The PDK used here is ASAP7 with modified .lib files: the timing, capacitance and power values were changed, while the .lef, .gds and wire RC files are unchanged. All results below are for the modified .lib, and differ from what the original PDK gives.

$ cat config.mk
export PLATFORM = asap7
export DESIGN_NAME = otter_fetch_stage_flat
export DESIGN_NICKNAME = d
export VERILOG_FILES = /design/src/rtl/otter_fetch_stage_if.sv /design/src/rtl/otter_fetch_stage.sv /design/src/flat_wrapper.sv
export SDC_FILE = /design/constraint.sdc
export NUM_CORES = 1
export LEC_CHECK = 0
export BC_NLDM_LIB_FILES = /design/modified/asap7sc7p5t_AO_RVT_FF_nldm_211120.lib /design/modified/asap7sc7p5t_INVBUF_RVT_FF_nldm_220122.lib /design/modified/asap7sc7p5t_OA_RVT_FF_nldm_211120.lib /design/modified/asap7sc7p5t_SIMPLE_RVT_FF_nldm_211120.lib /design/modified/asap7sc7p5t_SEQ_RVT_FF_nldm_220123.lib
export BUFFER_PORTS_ARGS = -buffer_cell BUFx2_ASAP7_75t_R
export CORE_ASPECT_RATIO = 1.2
export CORE_MARGIN = 2.5
export CORE_UTILIZATION = 50
export CORNER = BC
export DETAILED_ROUTE_END_ITERATION = 12
export GPL_ROUTABILITY_DRIVEN = 0
export MAX_ROUTING_LAYER = M5
export PLACE_DENSITY = 0.74
export SLEW_MARGIN = 0
export SYNTH_ARGS = -nofsm -noshare
export SYNTH_HDL_FRONTEND = slang
export SYNTH_SLANG_ARGS = --single-unit
$ cat constraint.sdc
# times in ps, capacitances in fF
create_clock -name clk -period 395 [get_ports clk]
set_input_delay 39.5 -clock clk [delete_from_list [all_inputs] [get_ports clk]]
set_output_delay 39.5 -clock clk [all_outputs]
set_load 1 [all_outputs]
$ cat src/rtl/otter_fetch_stage_if.sv
// rtl/otter_fetch_stage_if.sv - fetch stage bus: I-cache port, stall/redirect controls, IF/ID register and counters
interface otter_fetch_stage_if #(
  parameter int CNT_W = 32
);
  logic [31:0]      fetch_addr;
  logic [31:0]      mem_dout1;
  logic             pc_stall;
  logic             dcache_stall;
  logic             haz_stall;
  logic             redirect;
  logic [31:0]      redirect_pc;
  logic             if_id_valid;
  logic [31:0]      if_id_pc;
  logic [31:0]      if_id_pc4;
  logic [31:0]      if_id_instr;
  logic             misalign;
  logic [CNT_W-1:0] instr_cnt;
  logic [CNT_W-1:0] istall_cnt;

  modport master (
    output fetch_addr,
    input  mem_dout1,
    input  pc_stall,
    input  dcache_stall,
    input  haz_stall,
    input  redirect,
    input  redirect_pc,
    output if_id_valid,
    output if_id_pc,
    output if_id_pc4,
    output if_id_instr,
    output misalign,
    output instr_cnt,
    output istall_cnt
  );

  modport slave (
    input  fetch_addr,
    output mem_dout1,
    output pc_stall,
    output dcache_stall,
    output haz_stall,
    output redirect,
    output redirect_pc,
    input  if_id_valid,
    input  if_id_pc,
    input  if_id_pc4,
    input  if_id_instr,
    input  misalign,
    input  instr_cnt,
    input  istall_cnt
  );
endinterface

$ cat src/rtl/otter_fetch_stage.sv
// rtl/otter_fetch_stage.sv - OTTER RV32I instruction fetch stage with PC, IF/ID register and perf counters
module otter_fetch_stage #(
  parameter logic [31:0] RESET_PC = 32'h0000_0000,
  parameter logic [31:0] NOP      = 32'h0000_0013,
  parameter int          CNT_W    = 32
) (
  input logic                 clk,
  input logic                 rst,
  otter_fetch_stage_if.master bus
);

  typedef enum logic {RUN, MISS} state_t;

  localparam logic [CNT_W-1:0] CNT_MAX = '1;

  state_t           state_q, state_d;
  logic [31:0]      pc_q, pc_d;
  logic [31:0]      pc_plus4;
  logic             valid_q, valid_d;
  logic [31:0]      ifpc_q, ifpc_d;
  logic [31:0]      ifpc4_q, ifpc4_d;
  logic [31:0]      instr_q, instr_d;
  logic             pend_q, pend_d;
  logic [31:0]      pend_pc_q, pend_pc_d;
  logic             mis_q, mis_d;
  logic [CNT_W-1:0] icnt_q, icnt_d;
  logic [CNT_W-1:0] scnt_q, scnt_d;

  assign pc_plus4 = pc_q + 32'd4;

  always_ff @(posedge clk or posedge rst) begin
    if (rst) begin
      state_q   <= RUN;
      pc_q      <= RESET_PC;
      valid_q   <= 1'b0;
      ifpc_q    <= 32'h0;
      ifpc4_q   <= 32'h0;
      instr_q   <= NOP;
      pend_q    <= 1'b0;
      pend_pc_q <= 32'h0;
      mis_q     <= 1'b0;
      icnt_q    <= '0;
      scnt_q    <= '0;
    end else begin
      state_q   <= state_d;
      pc_q      <= pc_d;
      valid_q   <= valid_d;
      ifpc_q    <= ifpc_d;
      ifpc4_q   <= ifpc4_d;
      instr_q   <= instr_d;
      pend_q    <= pend_d;
      pend_pc_q <= pend_pc_d;
      mis_q     <= mis_d;
      icnt_q    <= icnt_d;
      scnt_q    <= scnt_d;
    end
  end

  // The D-cache freeze holds the miss tracker along with the rest of the front end.
  always_comb begin
    state_d = state_q;
    if (!bus.dcache_stall) begin
      case (state_q)
        RUN:     if (bus.pc_stall)  state_d = MISS;
        MISS:    if (!bus.pc_stall) state_d = RUN;
        default: state_d = RUN;
      endcase
    end
  end

  always_comb begin
    pc_d      = pc_q;
    valid_d   = valid_q;
    ifpc_d    = ifpc_q;
    ifpc4_d   = ifpc4_q;
    instr_d   = instr_q;
    pend_d    = pend_q;
    pend_pc_d = pend_pc_q;
    mis_d     = mis_q;
    icnt_d    = icnt_q;
    scnt_d    = (bus.pc_stall && (scnt_q != CNT_MAX)) ? scnt_q + 1'b1 : scnt_q;

    if (bus.dcache_stall) begin
      if (bus.redirect) begin
        pend_d    = 1'b1;
        pend_pc_d = bus.redirect_pc;
      end
    end else if (bus.redirect && !bus.pc_stall) begin
      pc_d    = {bus.redirect_pc[31:2], 2'b00};
      mis_d   = mis_q | (|bus.redirect_pc[1:0]);
      valid_d = 1'b0;
      instr_d = NOP;
      pend_d  = 1'b0;
    end else if (bus.redirect) begin
      // PC must stay on the missing line so the refill completes against the right tag.
      pend_d    = 1'b1;
      pend_pc_d = bus.redirect_pc;
      valid_d   = 1'b0;
      instr_d   = NOP;
    end else if (pend_q && !bus.pc_stall) begin
      pc_d    = {pend_pc_q[31:2], 2'b00};
      mis_d   = mis_q | (|pend_pc_q[1:0]);
      valid_d = 1'b0;
      instr_d = NOP;
      pend_d  = 1'b0;
    end else if (bus.haz_stall) begin
      pc_d = pc_q;
    end else if (bus.pc_stall) begin
      valid_d = 1'b0;
      instr_d = NOP;
    end else begin
      valid_d = 1'b1;
      ifpc_d  = pc_q;
      ifpc4_d = pc_plus4;
      instr_d = bus.mem_dout1;
      pc_d    = pc_plus4;
      if (icnt_q != CNT_MAX) icnt_d = icnt_q + 1'b1;
    end
  end

  assign bus.fetch_addr  = pc_q;
  assign bus.if_id_valid = valid_q;
  assign bus.if_id_pc    = ifpc_q;
  assign bus.if_id_pc4   = ifpc4_q;
  assign bus.if_id_instr = instr_q;
  assign bus.misalign    = mis_q;
  assign bus.instr_cnt   = icnt_q;
  assign bus.istall_cnt  = scnt_q;

endmodule

$ cat src/flat_wrapper.sv
// flat-port wrapper written by rule: the top's interface ports become plain ports
module otter_fetch_stage_flat 
#(
  parameter logic [31:0] RESET_PC = 32'h0000_0000,
  parameter logic [31:0] NOP      = 32'h0000_0013,
  parameter int          CNT_W    = 32
)
  (clk, rst, bus_fetch_addr, bus_mem_dout1, bus_pc_stall, bus_dcache_stall, bus_haz_stall, bus_redirect, bus_redirect_pc, bus_if_id_valid, bus_if_id_pc, bus_if_id_pc4, bus_if_id_instr, bus_misalign, bus_instr_cnt, bus_istall_cnt);
  otter_fetch_stage_if #(.CNT_W(CNT_W)) bus_i ();
  input logic clk;
  input logic rst;
  output wire logic [$bits(bus_i.fetch_addr)-1:0] bus_fetch_addr;
  input wire logic [$bits(bus_i.mem_dout1)-1:0] bus_mem_dout1;
  input wire logic [$bits(bus_i.pc_stall)-1:0] bus_pc_stall;
  input wire logic [$bits(bus_i.dcache_stall)-1:0] bus_dcache_stall;
  input wire logic [$bits(bus_i.haz_stall)-1:0] bus_haz_stall;
  input wire logic [$bits(bus_i.redirect)-1:0] bus_redirect;
  input wire logic [$bits(bus_i.redirect_pc)-1:0] bus_redirect_pc;
  output wire logic [$bits(bus_i.if_id_valid)-1:0] bus_if_id_valid;
  output wire logic [$bits(bus_i.if_id_pc)-1:0] bus_if_id_pc;
  output wire logic [$bits(bus_i.if_id_pc4)-1:0] bus_if_id_pc4;
  output wire logic [$bits(bus_i.if_id_instr)-1:0] bus_if_id_instr;
  output wire logic [$bits(bus_i.misalign)-1:0] bus_misalign;
  output wire logic [$bits(bus_i.instr_cnt)-1:0] bus_instr_cnt;
  output wire logic [$bits(bus_i.istall_cnt)-1:0] bus_istall_cnt;
  assign bus_fetch_addr = bus_i.fetch_addr;
  assign bus_i.mem_dout1 = bus_mem_dout1;
  assign bus_i.pc_stall = bus_pc_stall;
  assign bus_i.dcache_stall = bus_dcache_stall;
  assign bus_i.haz_stall = bus_haz_stall;
  assign bus_i.redirect = bus_redirect;
  assign bus_i.redirect_pc = bus_redirect_pc;
  assign bus_if_id_valid = bus_i.if_id_valid;
  assign bus_if_id_pc = bus_i.if_id_pc;
  assign bus_if_id_pc4 = bus_i.if_id_pc4;
  assign bus_if_id_instr = bus_i.if_id_instr;
  assign bus_misalign = bus_i.misalign;
  assign bus_instr_cnt = bus_i.instr_cnt;
  assign bus_istall_cnt = bus_i.istall_cnt;
  otter_fetch_stage #(.RESET_PC(RESET_PC), .NOP(NOP), .CNT_W(CNT_W)) u_core (.clk(clk), .rst(rst), .bus(bus_i));
endmodule
$ cat asap7_excerpts/config.mk
# From asap7/config.mk (excerpt)
# The design's config.mk overrides what is set with ?=.
export DONT_USE_CELLS          = *x1p*_ASAP7* *xp*_ASAP7*
export DONT_USE_CELLS          += SDF* ICG*
export IO_PLACER_H             ?= M4
export IO_PLACER_V             ?= M5
export MIN_ROUTING_LAYER       ?= M2
export MIN_CLK_ROUTING_LAYER   ?= M4
export MAX_ROUTING_LAYER       ?= M7
$ cat asap7_excerpts/tech.lef
# From asap7/lef/asap7_tech_1x_201209.lef (excerpt)
LAYER M1
  TYPE ROUTING ;
  DIRECTION VERTICAL ;
  PITCH 0.036 ;
  WIDTH 0.018 ;
END M1
LAYER M2
  TYPE ROUTING ;
  DIRECTION HORIZONTAL ;
  WIDTH 0.018 ;
  PITCH 0.045 0.036 ;
END M2
LAYER M3
  TYPE ROUTING ;
  DIRECTION VERTICAL ;
  PITCH 0.036 ;
  WIDTH 0.018 ;
END M3
LAYER M4
  TYPE ROUTING ;
  DIRECTION HORIZONTAL ;
  PITCH 0.048 ;
  WIDTH 0.024 ;
END M4
LAYER M5
  TYPE ROUTING ;
  DIRECTION VERTICAL ;
  PITCH 0.048 ;
  WIDTH 0.024 ;
END M5
LAYER M6
  TYPE ROUTING ;
  DIRECTION HORIZONTAL ;
  PITCH 0.064 ;
  WIDTH 0.032 ;
END M6
LAYER M7
  TYPE ROUTING ;
  DIRECTION VERTICAL ;
  PITCH 0.064 ;
  WIDTH 0.032 ;
  TYPE ROUTING ;
  DIRECTION VERTICAL ;
END M7
# From asap7/lef/asap7sc7p5t_28_R_1x_220121a.lef (excerpt)
SITE asap7sc7p5t
  CLASS CORE ;
  SIZE 0.054 BY 0.270 ;
END asap7sc7p5t
$ cat asap7_excerpts/setRC.tcl
# From asap7/setRC.tcl (excerpt)
# kohm/um and fF/um, for estimates until the routed wires are extracted.
set_layer_rc -layer M2 -resistance 4.62311E-02 -capacitance 1.84542E-01
set_layer_rc -layer M3 -resistance 3.63251E-02 -capacitance 1.53955E-01
set_layer_rc -layer M4 -resistance 2.03083E-02 -capacitance 1.89434E-01
set_layer_rc -layer M5 -resistance 1.93005E-02 -capacitance 1.71593E-01
set_layer_rc -layer M6 -resistance 1.18619E-02 -capacitance 1.76146E-01
set_layer_rc -layer M7 -resistance 1.25311E-02 -capacitance 1.47030E-01
set_wire_rc -signal -resistance 3.23151E-02 -capacitance 1.73323E-01
set_wire_rc -clock -resistance 5.13971E-02 -capacitance 1.44549E-01
$ cat asap7_excerpts/modified/cells.lib
/* Modified .lib (not the original ASAP7 values) */
/* An excerpt, not the whole library; the values are the modified ones that the flow read. Cells:
   for some kinds of gate, the type with the most total area after synthesis (run 1). Some cells of
   the worst setup path after layout (run 1) are included. Some of that path's arcs have their delay
   table, with only the index points near the path's slews and loads. The other tables are samples,
   cut to their first index points. Units and nominal conditions, the same in each file, are given
   once. Other cells, attributes and tables are omitted. */
/* /design/modified/asap7sc7p5t_AO_RVT_FF_nldm_211120.lib (modified) */
library (asap7sc7p5t_AO_RVT_FF_nldm_211120) {
  delay_model : table_lookup;
  capacitive_load_unit (1,ff);
  leakage_power_unit : "1pW";
  time_unit : "1ps";
  voltage_unit : "1V";
  nom_voltage : 0.77;
  lu_table_template (delay_template_7x7_x1) {
    variable_1 : input_net_transition;
    variable_2 : total_output_net_capacitance;
  }
  cell (AO22x1_ASAP7_75t_R) {
    area : 0.13122;
    leakage_power () {
      value : 102.785;
    }
    pin (Y) {
      direction : output;
      function : "(A1 * A2) + (B1 * B2)";
      max_capacitance : 46.08;
      timing () {
        related_pin : "A1";
        timing_sense : positive_unate;
        timing_type : combinational;
        cell_rise (delay_template_7x7_x1) {
          index_1 ("5, 10, 20");
          index_2 ("0.72, 1.44, 2.88");
          values ( \
            "8.84156, 10.2554, 12.695", \
            "9.38941, 10.8014, 13.241", \
            "10.4245, 11.8432, 14.2863" \
          );
        }
      }
    }
    pin (A1) {
      direction : input;
      capacitance : 0.502296;
      rise_capacitance : 0.502296;
      fall_capacitance : 0.502013;
    }
    pin (A2) {
      direction : input;
      capacitance : 0.545823;
      rise_capacitance : 0.539122;
      fall_capacitance : 0.545823;
    }
    pin (B1) {
      direction : input;
      capacitance : 0.531778;
      rise_capacitance : 0.531778;
      fall_capacitance : 0.525496;
    }
    pin (B2) {
      direction : input;
      capacitance : 0.564016;
      rise_capacitance : 0.564016;
      fall_capacitance : 0.563318;
    }
  }
}
/* /design/modified/asap7sc7p5t_INVBUF_RVT_FF_nldm_220122.lib (modified) */
library (asap7sc7p5t_INVBUF_RVT_FF_nldm_211120) {
  lu_table_template (delay_template_7x7_x1) {
    variable_1 : input_net_transition;
    variable_2 : total_output_net_capacitance;
  }
  cell (BUFx2_ASAP7_75t_R) {
    area : 0.0729;
    leakage_power () {
      value : 133.077;
    }
    pin (Y) {
      direction : output;
      function : "A";
      max_capacitance : 92.16;
      timing () {
        related_pin : "A";
        timing_sense : positive_unate;
        timing_type : combinational;
        cell_rise (delay_template_7x7_x1) {
          index_1 ("5, 10");
          index_2 ("1.44, 2.88, 5.76");
          values ( \
            "11.1647, 13.1768, 16.7448", \
            "12.5062, 14.5133, 18.0834" \
          );
        }
      }
    }
    pin (A) {
      direction : input;
      capacitance : 0.496256;
      rise_capacitance : 0.496256;
      fall_capacitance : 0.495967;
    }
  }
  cell (INVx1_ASAP7_75t_R) {
    area : 0.04374;
    leakage_power () {
      value : 42.7272;
    }
    pin (Y) {
      direction : output;
      function : "!A";
      max_capacitance : 46.08;
      timing () {
        related_pin : "A";
        timing_sense : negative_unate;
        timing_type : combinational;
        cell_rise (delay_template_7x7_x1) {
          index_1 ("5, 10");
          index_2 ("0.72, 1.44");
          values ( \
            "3.24328, 4.47649", \
            "4.16623, 5.52662" \
          );
        }
      }
    }
    pin (A) {
      direction : input;
      capacitance : 0.799948;
      rise_capacitance : 0.799903;
      fall_capacitance : 0.799948;
    }
  }
}
/* /design/modified/asap7sc7p5t_OA_RVT_FF_nldm_211120.lib (modified) */
library (asap7sc7p5t_OA_RVT_FF_nldm_211120) {
  lu_table_template (delay_template_7x7_x1) {
    variable_1 : input_net_transition;
    variable_2 : total_output_net_capacitance;
  }
  power_lut_template (power_template_7x7_x1) {
    variable_1 : input_transition_time;
    variable_2 : total_output_net_capacitance;
  }
  cell (OA21x2_ASAP7_75t_R) {
    area : 0.10206;
    leakage_power () {
      value : 204.82;
    }
    pin (Y) {
      direction : output;
      function : "(A1 * B) + (A2 * B)";
      max_capacitance : 92.16;
      timing () {
        related_pin : "A1";
        timing_sense : positive_unate;
        timing_type : combinational;
        cell_rise (delay_template_7x7_x1) {
          index_1 ("5, 10");
          index_2 ("1.44, 2.88");
          values ( \
            "8.83686, 10.2666", \
            "9.66258, 11.0927" \
          );
        }
      }
      internal_power () {
        related_pin : "B";
        when : "(!A1 * A2)";
        rise_power (power_template_7x7_x1) {
          index_1 ("5, 10");
          index_2 ("1.44, 2.88");
          values ( \
            "0.258687, 0.270658", \
            "0.251658, 0.262835" \
          );
        }
      }
    }
    pin (A1) {
      direction : input;
      capacitance : 0.717294;
      rise_capacitance : 0.707739;
      fall_capacitance : 0.717294;
    }
    pin (A2) {
      direction : input;
      capacitance : 0.752248;
      rise_capacitance : 0.752248;
      fall_capacitance : 0.752168;
    }
    pin (B) {
      direction : input;
      capacitance : 0.738132;
      rise_capacitance : 0.738132;
      fall_capacitance : 0.729932;
    }
  }
}
/* /design/modified/asap7sc7p5t_SIMPLE_RVT_FF_nldm_211120.lib (modified) */
library (asap7sc7p5t_SIMPLE_RVT_FF_nldm_250407) {
  lu_table_template (delay_template_7x7) {
    variable_1 : input_net_transition;
    variable_2 : total_output_net_capacitance;
  }
  power_lut_template (power_template_7x7) {
    variable_1 : input_transition_time;
    variable_2 : total_output_net_capacitance;
  }
  cell (AND2x2_ASAP7_75t_R) {
    area : 0.08748;
    cell_leakage_power : 134.343;
    leakage_power () {
      value : 134.343;
    }
    pin (Y) {
      direction : output;
      function : "(A * B)";
      max_capacitance : 92.16;
      timing () {
        related_pin : "A";
        timing_sense : positive_unate;
        timing_type : combinational;
        cell_rise (delay_template_7x7) {
          index_1 ("5, 10");
          index_2 ("1.44, 2.88");
          values ( \
            "8.94248, 10.4737", \
            "9.53936, 11.0691" \
          );
        }
      }
    }
    pin (A) {
      direction : input;
      capacitance : 0.644701;
      rise_capacitance : 0.644701;
      fall_capacitance : 0.631829;
    }
    pin (B) {
      direction : input;
      capacitance : 0.657793;
      rise_capacitance : 0.656798;
      fall_capacitance : 0.657793;
    }
  }
  cell (NAND2x1_ASAP7_75t_R) {
    area : 0.08748;
    cell_leakage_power : 86.8971;
    leakage_power () {
      value : 86.8971;
    }
    pin (Y) {
      direction : output;
      function : "(!A) + (!B)";
      max_capacitance : 46.08;
      timing () {
        related_pin : "A";
        timing_sense : negative_unate;
        timing_type : combinational;
        cell_rise (delay_template_7x7) {
          index_1 ("5, 10, 20");
          index_2 ("0.72, 1.44");
          values ( \
            "4.65296, 5.85432", \
            "5.63639, 6.84492", \
            "7.37658, 8.81454" \
          );
        }
      }
    }
    pin (A) {
      direction : input;
      capacitance : 1.20846;
      rise_capacitance : 1.20846;
      fall_capacitance : 1.17075;
    }
    pin (B) {
      direction : input;
      capacitance : 1.21022;
      rise_capacitance : 1.20841;
      fall_capacitance : 1.21022;
    }
  }
  cell (NOR2x1_ASAP7_75t_R) {
    area : 0.08748;
    cell_leakage_power : 94.9569;
    leakage_power () {
      value : 94.9569;
    }
    pin (Y) {
      direction : output;
      function : "(!A * !B)";
      max_capacitance : 46.08;
      timing () {
        related_pin : "A";
        timing_sense : negative_unate;
        timing_type : combinational;
        cell_rise (delay_template_7x7) {
          index_1 ("5, 10");
          index_2 ("0.72, 1.44, 2.88");
          values ( \
            "3.77544, 4.82658, 6.88248", \
            "4.45359, 5.53828, 7.60447" \
          );
        }
      }
    }
    pin (A) {
      direction : input;
      capacitance : 1.19838;
      rise_capacitance : 1.15803;
      fall_capacitance : 1.19838;
    }
    pin (B) {
      direction : input;
      capacitance : 1.21461;
      rise_capacitance : 1.21461;
      fall_capacitance : 1.21245;
    }
  }
  cell (OR3x1_ASAP7_75t_R) {
    area : 0.08748;
    cell_leakage_power : 146.341;
    leakage_power () {
      value : 146.341;
    }
    pin (Y) {
      direction : output;
      function : "(A) + (B) + (C)";
      max_capacitance : 46.08;
    }
    pin (A) {
      direction : input;
      capacitance : 0.568715;
      rise_capacitance : 0.568715;
      fall_capacitance : 0.567646;
    }
    pin (B) {
      direction : input;
      capacitance : 0.533473;
      rise_capacitance : 0.52327;
      fall_capacitance : 0.533473;
    }
    pin (C) {
      direction : input;
      capacitance : 0.562253;
      rise_capacitance : 0.550852;
      fall_capacitance : 0.562253;
    }
  }
  cell (OR3x2_ASAP7_75t_R) {
    area : 0.10206;
    pin (Y) {
      direction : output;
      function : "(A) + (B) + (C)";
      max_capacitance : 92.16;
      timing () {
        related_pin : "C";
        timing_sense : positive_unate;
        timing_type : combinational;
        cell_fall (delay_template_7x7) {
          index_1 ("10, 20, 40, 80");
          index_2 ("1.44, 2.88");
          values ( \
            "26.0834, 29.0895", \
            "27.8337, 30.8357", \
            "30.8774, 33.9432", \
            "35.6321, 38.7854" \
          );
        }
      }
    }
    pin (A) {
      direction : input;
      capacitance : 0.569477;
      rise_capacitance : 0.569477;
      fall_capacitance : 0.568576;
    }
    pin (B) {
      direction : input;
      capacitance : 0.533427;
      rise_capacitance : 0.523124;
      fall_capacitance : 0.533427;
    }
    pin (C) {
      direction : input;
      capacitance : 0.559765;
      rise_capacitance : 0.54842;
      fall_capacitance : 0.559765;
    }
  }
  cell (OR4x1_ASAP7_75t_R) {
    area : 0.10206;
    pin (Y) {
      direction : output;
      function : "(A) + (B) + (C) + (D)";
      max_capacitance : 46.08;
      timing () {
        related_pin : "D";
        timing_sense : positive_unate;
        timing_type : combinational;
        cell_fall (delay_template_7x7) {
          index_1 ("5, 10, 20, 40, 80");
          index_2 ("0.72, 1.44, 2.88, 5.76, 11.52");
          values ( \
            "26.2417, 29.2058, 34.054, 42.2153, 56.7567", \
            "27.0606, 30.0224, 34.8655, 43.0261, 57.5669", \
            "28.612, 31.582, 36.4248, 44.5706, 59.1277", \
            "31.0599, 34.0929, 39.0056, 47.2209, 61.7946", \
            "34.5682, 37.6818, 42.7172, 51.1098, 65.9187" \
          );
        }
      }
    }
    pin (A) {
      direction : input;
      capacitance : 0.571529;
      rise_capacitance : 0.571529;
      fall_capacitance : 0.570181;
    }
    pin (B) {
      direction : input;
      capacitance : 0.533871;
      rise_capacitance : 0.523865;
      fall_capacitance : 0.533871;
    }
    pin (C) {
      direction : input;
      capacitance : 0.532731;
      rise_capacitance : 0.521709;
      fall_capacitance : 0.532731;
    }
    pin (D) {
      direction : input;
      capacitance : 0.548485;
      rise_capacitance : 0.536503;
      fall_capacitance : 0.548485;
    }
  }
  cell (TIEHIx1_ASAP7_75t_R) {
    area : 0.04374;
    cell_leakage_power : 1.23673;
    leakage_power () {
      value : 1.23673;
    }
    pin (H) {
      direction : output;
      function : "1";
    }
  }
  cell (XNOR2x2_ASAP7_75t_R) {
    area : 0.16038;
    cell_leakage_power : 168.258;
    leakage_power () {
      value : 168.258;
    }
    pin (Y) {
      direction : output;
      function : "(A * B) + (!A * !B)";
      max_capacitance : 92.16;
      timing () {
        related_pin : "B";
        timing_sense : non_unate;
        timing_type : combinational;
        cell_rise (delay_template_7x7) {
          index_1 ("10, 20");
          index_2 ("1.44, 2.88, 5.76");
          values ( \
            "20.6606, 22.8134, 26.6769", \
            "23.1632, 25.3146, 29.1811" \
          );
        }
      }
      internal_power () {
        related_pin : "B";
        rise_power (power_template_7x7) {
          index_1 ("5, 10, 20");
          index_2 ("1.44, 2.88, 5.76");
          values ( \
            "1.40939, 1.43163, 1.4505", \
            "1.39592, 1.41683, 1.43686", \
            "1.38776, 1.40909, 1.42931" \
          );
        }
      }
    }
    pin (A) {
      direction : input;
      capacitance : 1.34198;
      rise_capacitance : 1.33403;
      fall_capacitance : 1.34198;
    }
    pin (B) {
      direction : input;
      capacitance : 1.25778;
      rise_capacitance : 1.25778;
      fall_capacitance : 1.13859;
    }
  }
}
/* /design/modified/asap7sc7p5t_SEQ_RVT_FF_nldm_220123.lib (modified) */
library (asap7sc7p5t_SEQ_RVT_FF_nldm_220123) {
  lu_table_template (delay_template_7x7) {
    variable_1 : input_net_transition;
    variable_2 : total_output_net_capacitance;
  }
  power_lut_template (passive_power_template_7x1) {
    variable_1 : input_transition_time;
  }
  cell (DFFASRHQNx1_ASAP7_75t_R) {
    area : 0.37908;
    leakage_power () {
      value : 219.272;
    }
    pin (QN) {
      direction : output;
      function : "IQN";
      max_capacitance : 46.08;
      timing () {
        related_pin : "CLK";
        timing_sense : non_unate;
        timing_type : rising_edge;
        cell_fall (delay_template_7x7) {
          index_1 ("5, 10, 20");
          index_2 ("1.44, 2.88, 5.76");
          values ( \
            "23.86, 27.5864, 33.27", \
            "24.767, 28.4938, 34.1757", \
            "26.4166, 30.1485, 35.8307" \
          );
        }
      }
    }
    pin (CLK) {
      direction : input;
      capacitance : 0.553467;
      rise_capacitance : 0.553467;
      fall_capacitance : 0.553254;
      internal_power () {
        when : "(!D * !RESETN * !SETN * !QN)";
        rise_power (passive_power_template_7x1) {
          index_1 ("5, 10, 20");
          values ( \
            "0.62217, 0.613168, 0.604448" \
          );
        }
      }
    }
    pin (D) {
      direction : input;
      capacitance : 0.685772;
      rise_capacitance : 0.685772;
      fall_capacitance : 0.682562;
    }
    pin (RESETN) {
      direction : input;
      capacitance : 0.8832;
      rise_capacitance : 0.8832;
      fall_capacitance : 0.880333;
    }
    pin (SETN) {
      direction : input;
      capacitance : 1.28091;
      rise_capacitance : 1.27832;
      fall_capacitance : 1.28091;
    }
    ff (IQN,IQNN) {
      clear : "!SETN";
      clocked_on : "CLK";
      next_state : "!D";
      preset : "!RESETN";
    }
  }
}
The following results are with the modified .lib, not the original.
The excerpt's cells in the synthesized netlist (run 1):

Instances and area
* DFFASRHQNx1: number 221, area 83.777 µm²
* XNOR2x2: number 68, area 10.906 µm²
* OA21x2: number 96, area 9.798 µm²
* INVx1: number 200, area 8.748 µm²
* OR3x1: number 80, area 6.998 µm²
* NAND2x1: number 65, area 5.686 µm²
* BUFx2: number 68, area 4.957 µm²
* AO22x1: number 32, area 4.199 µm²
* OR4x1: number 25, area 2.552 µm²
* AND2x2: number 26, area 2.274 µm²
* NOR2x1: number 26, area 2.274 µm²
* OR3x2: number 2, area 0.204 µm²
* TIEHIx1: number 1, area 0.044 µm²
* other types (24): number 177, area 20.033 µm²
* all cells: number 1087, area 162.450 µm²

Worst setup path after layout (run 1), arc by arc:

Extracted parasitics: loads include the wires, and delays are computed at the effective capacitance, not at the whole load.

* kind: flip-flop to flip-flop
* launch clock arrival: 62.4 ps

Arc by arc
* DFFASRHQNx1: arc CLK->QN, edges rise->fall, input wire delay 0.0 ps, input slew 9.6 ps, load capacitance 4.21 fF, cell delay 30.8 ps
* OR4x1: arc B->Y, edges fall->fall, input wire delay 0.4 ps, input slew 20.8 ps, load capacitance 2.77 fF, cell delay 34.9 ps
* OR4x1: arc D->Y, edges fall->fall, input wire delay 0.7 ps, input slew 21.7 ps, load capacitance 3.91 fF, cell delay 39.2 ps
* OR4x1: arc D->Y, edges fall->fall, input wire delay 0.7 ps, input slew 28.0 ps, load capacitance 1.27 fF, cell delay 31.8 ps
* OR4x1: arc D->Y, edges fall->fall, input wire delay 0.1 ps, input slew 13.3 ps, load capacitance 6.19 fF, cell delay 44.1 ps
* OR3x2: arc C->Y, edges fall->fall, input wire delay 1.0 ps, input slew 39.7 ps, load capacitance 2.04 fF, cell delay 32.0 ps
* XNOR2x2: arc B->Y, edges fall->rise, input wire delay 0.2 ps, input slew 12.6 ps, load capacitance 0.79 fF, cell delay 20.3 ps

* arrival: 298.9 ps
* required time: 446.3 ps
* setup slack: 147.3 ps

The following results are with the modified .lib, not the original.
==> flow_metrics.py, run 1 <==
metrics = {
    "status": {
        "status": "finished, final reports clean",
    },
    "routing": {
        "wl_per_cell_um": 2.31,
        "drt_pre_antenna_iters": 4,
        "wl_um": 4240,
        "detail-route-antenna-nets": 0,
        "drt_iter0_markers": 328,
        "vias": 12441,
        "drc": 0,
        "viasPerCell": 6.79,
    },
    "clock_network": {
        "cts_tree": "done",
        "cts.path.max_buffers": 3,
        "clk_pin_slew_worst_paths_ps": 10,
        "ctsResizeCount": 0,
        "insertion_delay_ps": 63,
        "cts_sinks": 221,
        "root_buffer": "BUFx4",
        "holdBufCountCts": 128,
        "htreeDepth": 1,
        "numCtsBuffers": 30,
        "post-cts-setup-buffers": 0,
    },
    "placed_design": {
        "post-place-ws_ps": 121,
        "dp.cells": 1654,
        "portBuffers": 257,
        "dp_hpwl_um": 3120,
    },
    "floorplan": {
        "die_area_um2": 531,
        "core_area_um2": 319,
        "die_w_um": 21.5,
        "ios": 264,
        "initial_core_util_pct": 50.9,
        "die_y_um": 24.7,
        "rows": 72,
    },
    "layout": {
        "fillCellCount": 1617,
        "final_cells": 1832,
        "area_growth_pct": 28.1,
        "n_antenna_cell": 0,
        "fin_nets": 1743,
        "drive_gt1_share_pct": 40.2,
    },
    "pwr": {
        "clockPowerShare_pct": 23.3,
        "swShare_pct": 23.5,
        "comb_power_share_pct": 25.1,
        "ir_worst_vdd_uv": 5830,
        "seqPwrFrac_pct": 51.6,
        "power.density_nw_per_um2": 16700,
        "p_leak_nw": 147,
        "internal_power_w": 0.00266,
        "p_sw_w": 0.000817,
    },
    "grt": {
        "overflow": 0,
        "grt_max_degree": 62,
        "first_global_vias": 11141,
        "grt_usage_pct": 12.0,
        "grt_first_pass_wirelength_um": 6390,
    },
    "sta": {
        "hold_violations": 0,
        "worstMarginPinSlew_ps": 136,
        "relSlewSlack_pct": 57.3,
        "fin_ws_ps": 147,
        "fin_setup_tns_ps": 0,
        "finalSetupViolations": 0,
        "fmax_mhz": 4040,
        "post-route-min-period_ps": 248,
        "skew_ps": 4.73,
        "maxSlewViolCount": 0,
        "post-route-period-util_pct": 62.7,
        "rsz0062_at_grt": "no",
    },
    "synthesis": {
        "synthFlopType": "DFFASRHQNx1",
        "syn_area_per_cell_um2": 0.149,
        "yosysSeqAreaShare_pct": 51.6,
        "async_flop_share_pct": 100,
        "synth_cell_type_count": 37,
        "synth_seq_cells": 221,
        "ys_warn_count": 1,
        "synth_comb_area_leader": "compound AO/OA/AOI/OAI gates",
        "synth_xor_xnor_area_share_pct": 6.92,
        "synth-compound-area-share_pct": 16.9,
        "synth-simple-area-share_pct": 16.1,
        "synth_top_area_share_pct": 51.6,
        "synth_cells": 1087,
        "netlist_area_um2": 162,
        "synth_fa_ha_area_share_pct": 0,
        "synth_area_leader_cell": "DFFASRHQNx1",
        "netlist_top_cells_area": "DFFASRHQNx1 (52%), XNOR2x2 (6.7%), OA21x2 (6.0%)",
    },
    "setup_path": {
        "cpMaxStageDelayCell": "OR4x1",
        "worst_setup_path_end_kind": "flip-flop",
        "critical_path_buf_inv_count": 0,
        "path_cells": "OR4x1, OR4x1, OR4x1, OR4x1, OR3x2, XNOR2x2",
        "required_ps": 446,
        "worstPathArrival_ps": 299,
        "cp_slowest_stage_delay_ps": 44,
        "cp_common_cell": "OR4x1",
        "path_max_fanout": 7,
        "start_kind": "flip-flop",
        "critPathTopFamily": "simple AND/OR/NAND/NOR gates",
        "criticalPathCategory": "reg -> reg",
    },
    "run": {
        "cap_viol_max_count": 0,
    },
    "worst_hold_path": {
        "min_path_type": "in -> reg",
    },
}
==> cell usage after synthesis, drive strengths merged (26+ instances only) <==
| master | n |
|---|---|
| AND2 | 26 |
| AO21 | 38 |
| AO22 | 32 |
| BUF | 69 |
| DFFASRHQN | 221 |
| INV | 200 |
| NAND2 | 65 |
| NOR2 | 26 |
| OA21 | 96 |
| OR3 | 83 |
| OR4 | 27 |
| XNOR2 | 69 |
==> cell usage in the layout (no fill, tap or decap), types with 2 or more instances in the layout <==
master	count
AO221x1	13
OA21x2	96
AOI21x1	7
AND5x1	2
BUFx4	3
OA211x2	13
OR2x2	16
BUFx8	28
NAND2x1	65
NOR2x1	26
OR3x2	2
BUFx2	388
OAI22x1	3
OR5x1	11
AOI22x1	9
BUFx6f	7
BUFx16f	2
AO21x1	38
OR3x1	80
OR4x1	25
OAI21x1	24
OR4x2	2
INVx1	199
BUFx3	17
AO22x1	32
AND4x1	6
NOR3x1	6
TIELOx1	6
DFFASRHQNx1	221
TIEHIx1	221
OA22x2	5
XNOR2x2	68
AND3x1	13
AND2x2	26
==> area by class of cell <==
cell class / instances / area, µm² / area share (%)
inverters: 200 / 8.78 / 4.22
flip-flops and latches: 221 / 83.8 / 40.3
clock buffers: 47 / 7.01 / 3.37
repair buffers: 398 / 29.6 / 14.2
multi-input cells: 595 / 64.8 / 31.1
tie cells: 227 / 9.93 / 4.77
well taps: 144 / 4.20 / 2.02
==> stage by stage <==
step | util, % | instance area [µm²] | power, W | hold slack [ps]
floorplan | - | 172 | 0.00240 | 20.9
global placement | 59.9 | 191 | 0.00265 | 21.8
detailed placement | 60.0 | 192 | 0.00266 | 21.7
CTS | 65.1 | 208 | 0.00349 | 0.224
global route | 65.2 | 208 | 0.00356 | 1.50
finish | 65.2 | 208 | 0.00347 | 6.30
==> sequential cells by signal, indices dropped and copies added (netlist names), 30 cells and up <==
name	cells
u_core.pend_pc_q	32
u_core.bus.instr_cnt	32
u_core.bus.if_id_instr	32
u_core.bus.fetch_addr	30
u_core.bus.if_id_pc	30
u_core.bus.istall_cnt	32
u_core.bus.if_id_pc4	30
==> cells by family (layout without fill, tap and decap cells) <==
logic type	count (synthesis)	count (layout)
AOI/OAI and AO/OA	243	243
buffers and inverters	269	645
and+or+nand+nor	282	282
other	2	227
DFF	221	221
xor gates and xnor gates	70	70
==> worst reg2reg max path: stages (launching register included) <==
cell	delay (ps)
DFFASRHQNx1	31
OR4x1	35
OR4x1	40
OR4x1	33
OR4x1	44
OR3x2	33
XNOR2x2	21
==> power by group through the flow <==
stage / sequential [W] / clock [W] / combinational [W]
after floorplan: 0.00180 / 0 / 0.000603
after global placement: 0.00181 / 0 / 0.000840
after detailed placement: 0.00182 / 0 / 0.000845
after CTS: 0.00179 / 0.000817 / 0.000879
after global routing: 0.00180 / 0.000846 / 0.000915
final: 0.00179 / 0.000810 / 0.000872
==> per-layer routing <==
layer	routed length, µm	global-route usage [%]	share of wire [%]	vias to the layer above
M6	0	-	0	0
M3	1920	17.7	45	929
M2	1530	21.7	36	6876
M5	137	1.78	3.2	0
M7	0	-	0	-
M4	655	4.25	15	145
M1	-	-	-	4491
==> path summary, 6_finish.rpt <==
check | startpoint | endpoint | slack, ps | cells after the start
setup / recovery | u_core.bus.instr_cnt[10]$_DFFE_PP0P_ | u_core.bus.instr_cnt[25]$_DFFE_PP0P_ | 147 | 6
hold / removal | bus_redirect_pc[6] | u_core.bus.fetch_addr[6]$_DFFE_PP0P_ | 6 | 4
hold reg to reg | u_core.bus.misalign$_DFFE_PP0P_ | u_core.bus.misalign$_DFFE_PP0P_ | 22 | 1
setup reg to reg | u_core.bus.instr_cnt[10]$_DFFE_PP0P_ | u_core.bus.instr_cnt[25]$_DFFE_PP0P_ | 147 | 6
max in group asynchronous | rst | u_core.bus.if_id_pc4[6]$_DFFE_PP0P_ | 268 | 5
min in group asynchronous | rst | u_core.bus.instr_cnt[27]$_DFFE_PP0P_ | 6 | 3
(Power assumes the default switching activity.)
==> run 2: changes to the inputs <==
PLACE_DENSITY = 0.71   (was 0.74)
clock period = 240 ps   (was 395 ps; I/O delays follow)
The following results are with the modified .lib, not the original.
==> flow_metrics.py, run 2 (synthesis results as in run 1) <==
metrics = {
    "status": {
        "status": "finished, final reports clean",
    },
    "grt": {
        "first_global_vias": 11852,
        "overflow": 0,
        "grt_max_degree": 58,
        "grt_first_pass_wirelength_um": 6790,
        "grt_usage_pct": 12.8,
    },
    "routing": {
        "wl_m4_um": 640,
        "wl_um": 4510,
        "drt_pre_antenna_iters": 4,
        "wl_m2_um": 1580,
        "drt_iter0_markers": 405,
        "wl_per_cell_um": 2.29,
        "wl_m3_um": 2140,
        "vias": 13126,
        "viasPerCell": 6.67,
        "detail-route-antenna-nets": 0,
        "top_layer_used": "M5",
        "drc": 0,
    },
    "floorplan": {
        "rows": 72,
        "die_y_um": 24.7,
        "die_w_um": 21.5,
        "core_area_um2": 319,
        "initial_core_util_pct": 50.9,
        "die_area_um2": 531,
        "ios": 264,
    },
    "setup_path": {
        "required_ps": 294,
        "worstPathArrival_ps": 279,
        "worst_setup_path_end_kind": "flip-flop",
        "reg2regPathDepth": 6,
        "path_max_fanout": 6,
        "criticalPathCategory": "reg -> reg",
        "start_kind": "flip-flop",
    },
    "layout": {
        "area_growth_pct": 34.3,
        "final_cell_mix": "BUFx2 (509), DFFASRHQNx1 (221), TIEHIx1 (221)",
        "n_antenna_cell": 0,
        "multi_input_area_um2": 64.8,
        "seqCellArea_um2": 83.8,
        "fin_nets": 1881,
        "final_cells": 1969,
        "drive_gt1_share_pct": 44.7,
        "layout_commonest_cell": "BUFx2",
        "fillCellCount": 1639,
    },
    "clock_network": {
        "numCtsBuffers": 30,
        "clk_pin_slew_worst_paths_ps": 10,
        "ctsResizeCount": 0,
        "htreeDepth": 1,
        "root_buffer": "BUFx4",
        "cts_tree": "done",
        "post-cts-setup-buffers": 0,
        "cts.path.max_buffers": 3,
        "cts_sinks": 221,
        "insertion_delay_ps": 64,
    },
    "sta": {
        "post-route-min-period_ps": 225,
        "skew_ps": 5.06,
        "fmax_mhz": 4440,
        "hold_violations": 0,
        "rsz0062_at_grt": "no",
        "fin_setup_tns_ps": 0,
        "relSlewSlack_pct": 59.7,
        "maxSlewViolCount": 0,
        "post-route-period-util_pct": 93.8,
        "finalSetupViolations": 0,
        "worstMarginPinSlew_ps": 129,
    },
    "worst_hold_path": {
        "hold_depth": 6,
        "min_path_type": "in -> reg",
    },
    "pwr": {
        "ir_worst_vdd_uv": 9970,
        "power.density_nw_per_um2": 26400,
        "finalPower_w": 0.00576,
        "p_leak_nw": 159,
    },
    "placed_design": {
        "dp_hpwl_um": 3150,
        "portBuffers": 257,
        "dp.cells": 1671,
    },
    "run": {
        "cap_viol_max_count": 0,
    },
}
-- run 2: cell types whose count changed in the layout (fill, tap and decap cells not counted), sizes merged --
cell  before  now
BUF      445  581
INV      200  201
-- run 2: cell type report --
cell class,instances,share of cell area (%)
Sequential cell,221,38.4
Multi-Input combinational cell,595,29.7
Timing Repair Buffer,536,18.3
Tie cell,227,4.55
Inverter,200,4.02
Clock buffer,45,3.08
Tap cell,144,1.93
Clock inverter,1,0.0267
-- run 2: timing repair --
action,in CTS,in global routing
endpoints found under the setup margin,0,0
hold buffers,249,3
hold endpoints to repair,142,3
-- run 2: critical path: stages (launching register included) --
cell	delay (ps)
DFFASRHQNx1	28
OR4x2	37
OR4x1	29
OR4x1	30
OR4x1	38
OR4x1	33
XNOR2x2	21
-- run 2: stage by stage --
stage	setup slack [ps]	area, µm²	hold slack (ps)	util (%)
2_1_floorplan	10.6	172	20.9	-
3_3_place_gp	18.1	193	21.7	60.5
6_report	15.0	218	3.56	68.4
5_1_grt	9.57	218	0.166	68.4
3_5_place_dp	17.0	193	21.8	60.5
4_1_cts	15.9	218	0.170	68.3
-- run 2: power by group --
part / internal (W) / total, W / switching (W)
Combinational: 0.000851 / 0.00151 / 0.000654
Clock: 0.000789 / 0.00130 / 0.000513
Sequential: 0.00275 / 0.00295 / 0.000196
Total: 0.00439 / 0.00576 / 0.00136
-- run 2: routing by layer --
metal  track usage [%]  up-vias
M2                22.2     7245
M3                19.7      961
M4                4.34      154
M5                1.95        0
M7                   -        -
M1                   -     4766
M6                   -        0
-- run 2: final timing paths --
| kind | slack, ps | to | startpoint |
|---|---|---|---|
| max | 15 | u_core.bus.instr_cnt[26]$_DFFE_PP0P_ | u_core.bus.instr_cnt[1]$_DFFE_PP0P_ |
| min | 4 | u_core.bus.fetch_addr[25]$_DFFE_PP0P_ | bus_redirect_pc[25] |
| max reg2reg | 15 | u_core.bus.instr_cnt[26]$_DFFE_PP0P_ | u_core.bus.instr_cnt[1]$_DFFE_PP0P_ |
| min reg2reg | 22 | u_core.bus.if_id_pc4[24]$_DFFE_PP0P_ | u_core.bus.if_id_pc4[24]$_DFFE_PP0P_ |
| max in group asynchronous | 145 | u_core.bus.fetch_addr[9]$_DFFE_PP0P_ | rst |
| min in group asynchronous | 6 | u_core.bus.instr_cnt[24]$_DFFE_PP0P_ | rst |
==> run 3: changes to the inputs <==
CORE_MARGIN = 1   (was 2.5)
CTS_BUF_LIST = BUFx16f_ASAP7_75t_R   (was unset)
The following results are with the modified .lib, not the original.
==> flow_metrics.py, run 3 (synthesis results as in run 1) <==
metrics = {
    "sta": {
        "hold_violations": 0,
        "skew_ps": 4.49,
        "post-route-min-period_ps": 226,
        "rsz0062_at_grt": "no",
        "worst_hold_slack_ps": 4.44,
        "post-route-period-util_pct": 94.0,
        "worstMarginPinSlew_ps": 134,
        "maxSlewViolCount": 0,
        "fmax_mhz": 4430,
        "finalSetupViolations": 0,
        "fin_setup_tns_ps": 0,
        "relSlewSlack_pct": 58.1,
    },
    "floorplan": {
        "die_y_um": 21.7,
        "rows": 72,
        "die_area_um2": 401,
        "core_area_um2": 319,
        "die_w_um": 18.5,
        "ios": 264,
        "initial_core_util_pct": 50.9,
    },
    "routing": {
        "vias": 12403,
        "wl_per_cell_um": 2.10,
        "wl_um": 3840,
        "drc": 0,
        "drt_iter0_markers": 301,
        "viasPerCell": 6.79,
        "detail-route-antenna-nets": 0,
        "drt_pre_antenna_iters": 4,
    },
    "clock_network": {
        "root_buffer": "BUFx16f",
        "ctsResizeCount": 0,
        "insertion_delay_ps": 47,
        "cts_sinks": 221,
        "cts.path.max_buffers": 3,
        "clk_pin_slew_worst_paths_ps": 11,
        "cts_tree": "done",
        "numCtsBuffers": 15,
        "htreeDepth": 1,
    },
    "placed_design": {
        "portBuffers": 257,
        "dpl_cell_area_um2": 193,
        "dp_hpwl_um": 2720,
    },
    "setup_path": {
        "start_kind": "flip-flop",
        "criticalPathCategory": "reg -> reg",
        "cp_slowest_stage_delay_ps": 42,
        "path_max_fanout": 6,
        "required_ps": 282,
        "cpMaxStageDelayCell": "OR5x1",
        "path_cells": "OR4x2, OR4x1, OR4x1, OR4x1, OR5x1, XNOR2x1",
        "rr_startpoint": "u_core.bus.instr_cnt[1]$_DFFE_PP0P_",
        "cp_common_cell": "OR4x1",
        "worstPathArrival_ps": 267,
        "r2r-end": "u_core.bus.instr_cnt[27]$_DFFE_PP0P_",
        "rrSetupSlack_ps": 14,
        "worst_setup_path_end_kind": "flip-flop",
        "reg2regPathDepth": 6,
    },
    "worst_hold_path": {
        "worstHoldStart": "bus_dcache_stall",
        "hold_depth": 3,
        "min_path_type": "in -> reg",
        "min_to": "u_core.bus.misalign$_DFFE_PP0P_",
    },
    "layout": {
        "n_antenna_cell": 0,
        "fin_nets": 1745,
        "area_growth_pct": 28.1,
        "layout_commonest_cell": "BUFx2",
        "drive_gt1_share_pct": 39.6,
        "final_area_um2": 208,
        "fillCellCount": 1693,
        "final_cell_mix": "BUFx2 (387), DFFASRHQNx1 (221), TIEHIx1 (221)",
    },
    "grt": {
        "grt_first_pass_wirelength_um": 5950,
        "first_global_vias": 11233,
        "overflow": 0,
        "grt_usage_pct": 14.7,
        "grt_max_degree": 59,
    },
    "pwr": {
        "ir_worst_vdd_uv": 12900,
        "p_leak_nw": 149,
        "power.density_nw_per_um2": 26900,
    },
    "status": {
        "status": "finished, final reports clean",
    },
    "run": {
        "cap_viol_max_count": 0,
    },
}
## run 3: cell types whose count changed in the layout (fill, tap and decap cells not counted), moves of 3 or more
cell,previous run,this run
BUFx16f,0,16
BUFx2,509,387
BUFx3,29,21
BUFx4,3,0
BUFx6f,12,7
BUFx8,28,0
INVx1,199,206
## run 3: power breakdown
part	leakage [nW]	total [W]	internal, W	switching, W
Clock	8.30	0.00123	0.000706	0.000524
Combinational	112	0.00143	0.000802	0.000623
Sequential	29.4	0.00294	0.00275	0.000195
## run 3: timing repair
action / in CTS / in global routing
hold endpoints to repair: 89 / 5
hold buffers: 129 / 1
setup buffers: 0 / 0
## run 3: final cells by class
cell class / instances / area, µm² / share of cell area, %
sequential: 221 / 83.8 / 40.2
multi-input combinational: 595 / 64.8 / 31.1
timing repair buffer: 415 / 31.1 / 14.9
tie: 227 / 9.93 / 4.77
inverter: 200 / 8.78 / 4.22
clock buffer: 16 / 5.13 / 2.47
tap: 144 / 4.20 / 2.02
clock inverter: 9 / 0.481 / 0.231
## run 3: critical path, delay by kind of cell, from the launching register on
kind	cells	cell delay, ps
xor gates and xnor gates	1	17
DFF	1	28
and+or+nand+nor	5	177
## run 3: metal layers
metal  vias up  GRT usage, %  wire, µm
M1        4488             -         -
M2        6839          28.3      1470
M3         929          21.9      1810
M4         147          2.84       439
M5           0          2.56       122
M6           0             -         0
M7           -             -         0
## run 3: worst max path at each step
| stage | startpoint | to | slack [ps] | depth (start not counted) |
|---|---|---|---|---|
| floorplan | u_core.bus.instr_cnt[7]$_DFFE_PP0P_ | u_core.bus.instr_cnt[27]$_DFFE_PP0P_ | 11 | 7 |
| global placement | u_core.bus.instr_cnt[1]$_DFFE_PP0P_ | u_core.bus.instr_cnt[27]$_DFFE_PP0P_ | 18 | 6 |
| detailed placement | u_core.bus.instr_cnt[9]$_DFFE_PP0P_ | u_core.bus.instr_cnt[27]$_DFFE_PP0P_ | 15 | 6 |
| CTS | u_core.bus.instr_cnt[1]$_DFFE_PP0P_ | u_core.bus.instr_cnt[27]$_DFFE_PP0P_ | 15 | 6 |
| global route | u_core.bus.instr_cnt[1]$_DFFE_PP0P_ | u_core.bus.instr_cnt[27]$_DFFE_PP0P_ | 9 | 6 |
| finish | u_core.bus.instr_cnt[1]$_DFFE_PP0P_ | u_core.bus.instr_cnt[27]$_DFFE_PP0P_ | 14 | 6 |
## run 3: per-stage QoR
step	setup slack [ps]	power [W]	util (%)	instances
finish	14.4	0.00560	65.2	1827
global route	8.64	0.00572	65.2	1827
CTS	14.6	0.00561	65.2	1826
detailed placement	15.3	0.00436	60.5	1672
global placement	17.9	0.00435	60.5	1672
floorplan	10.6	0.00396	-	1312
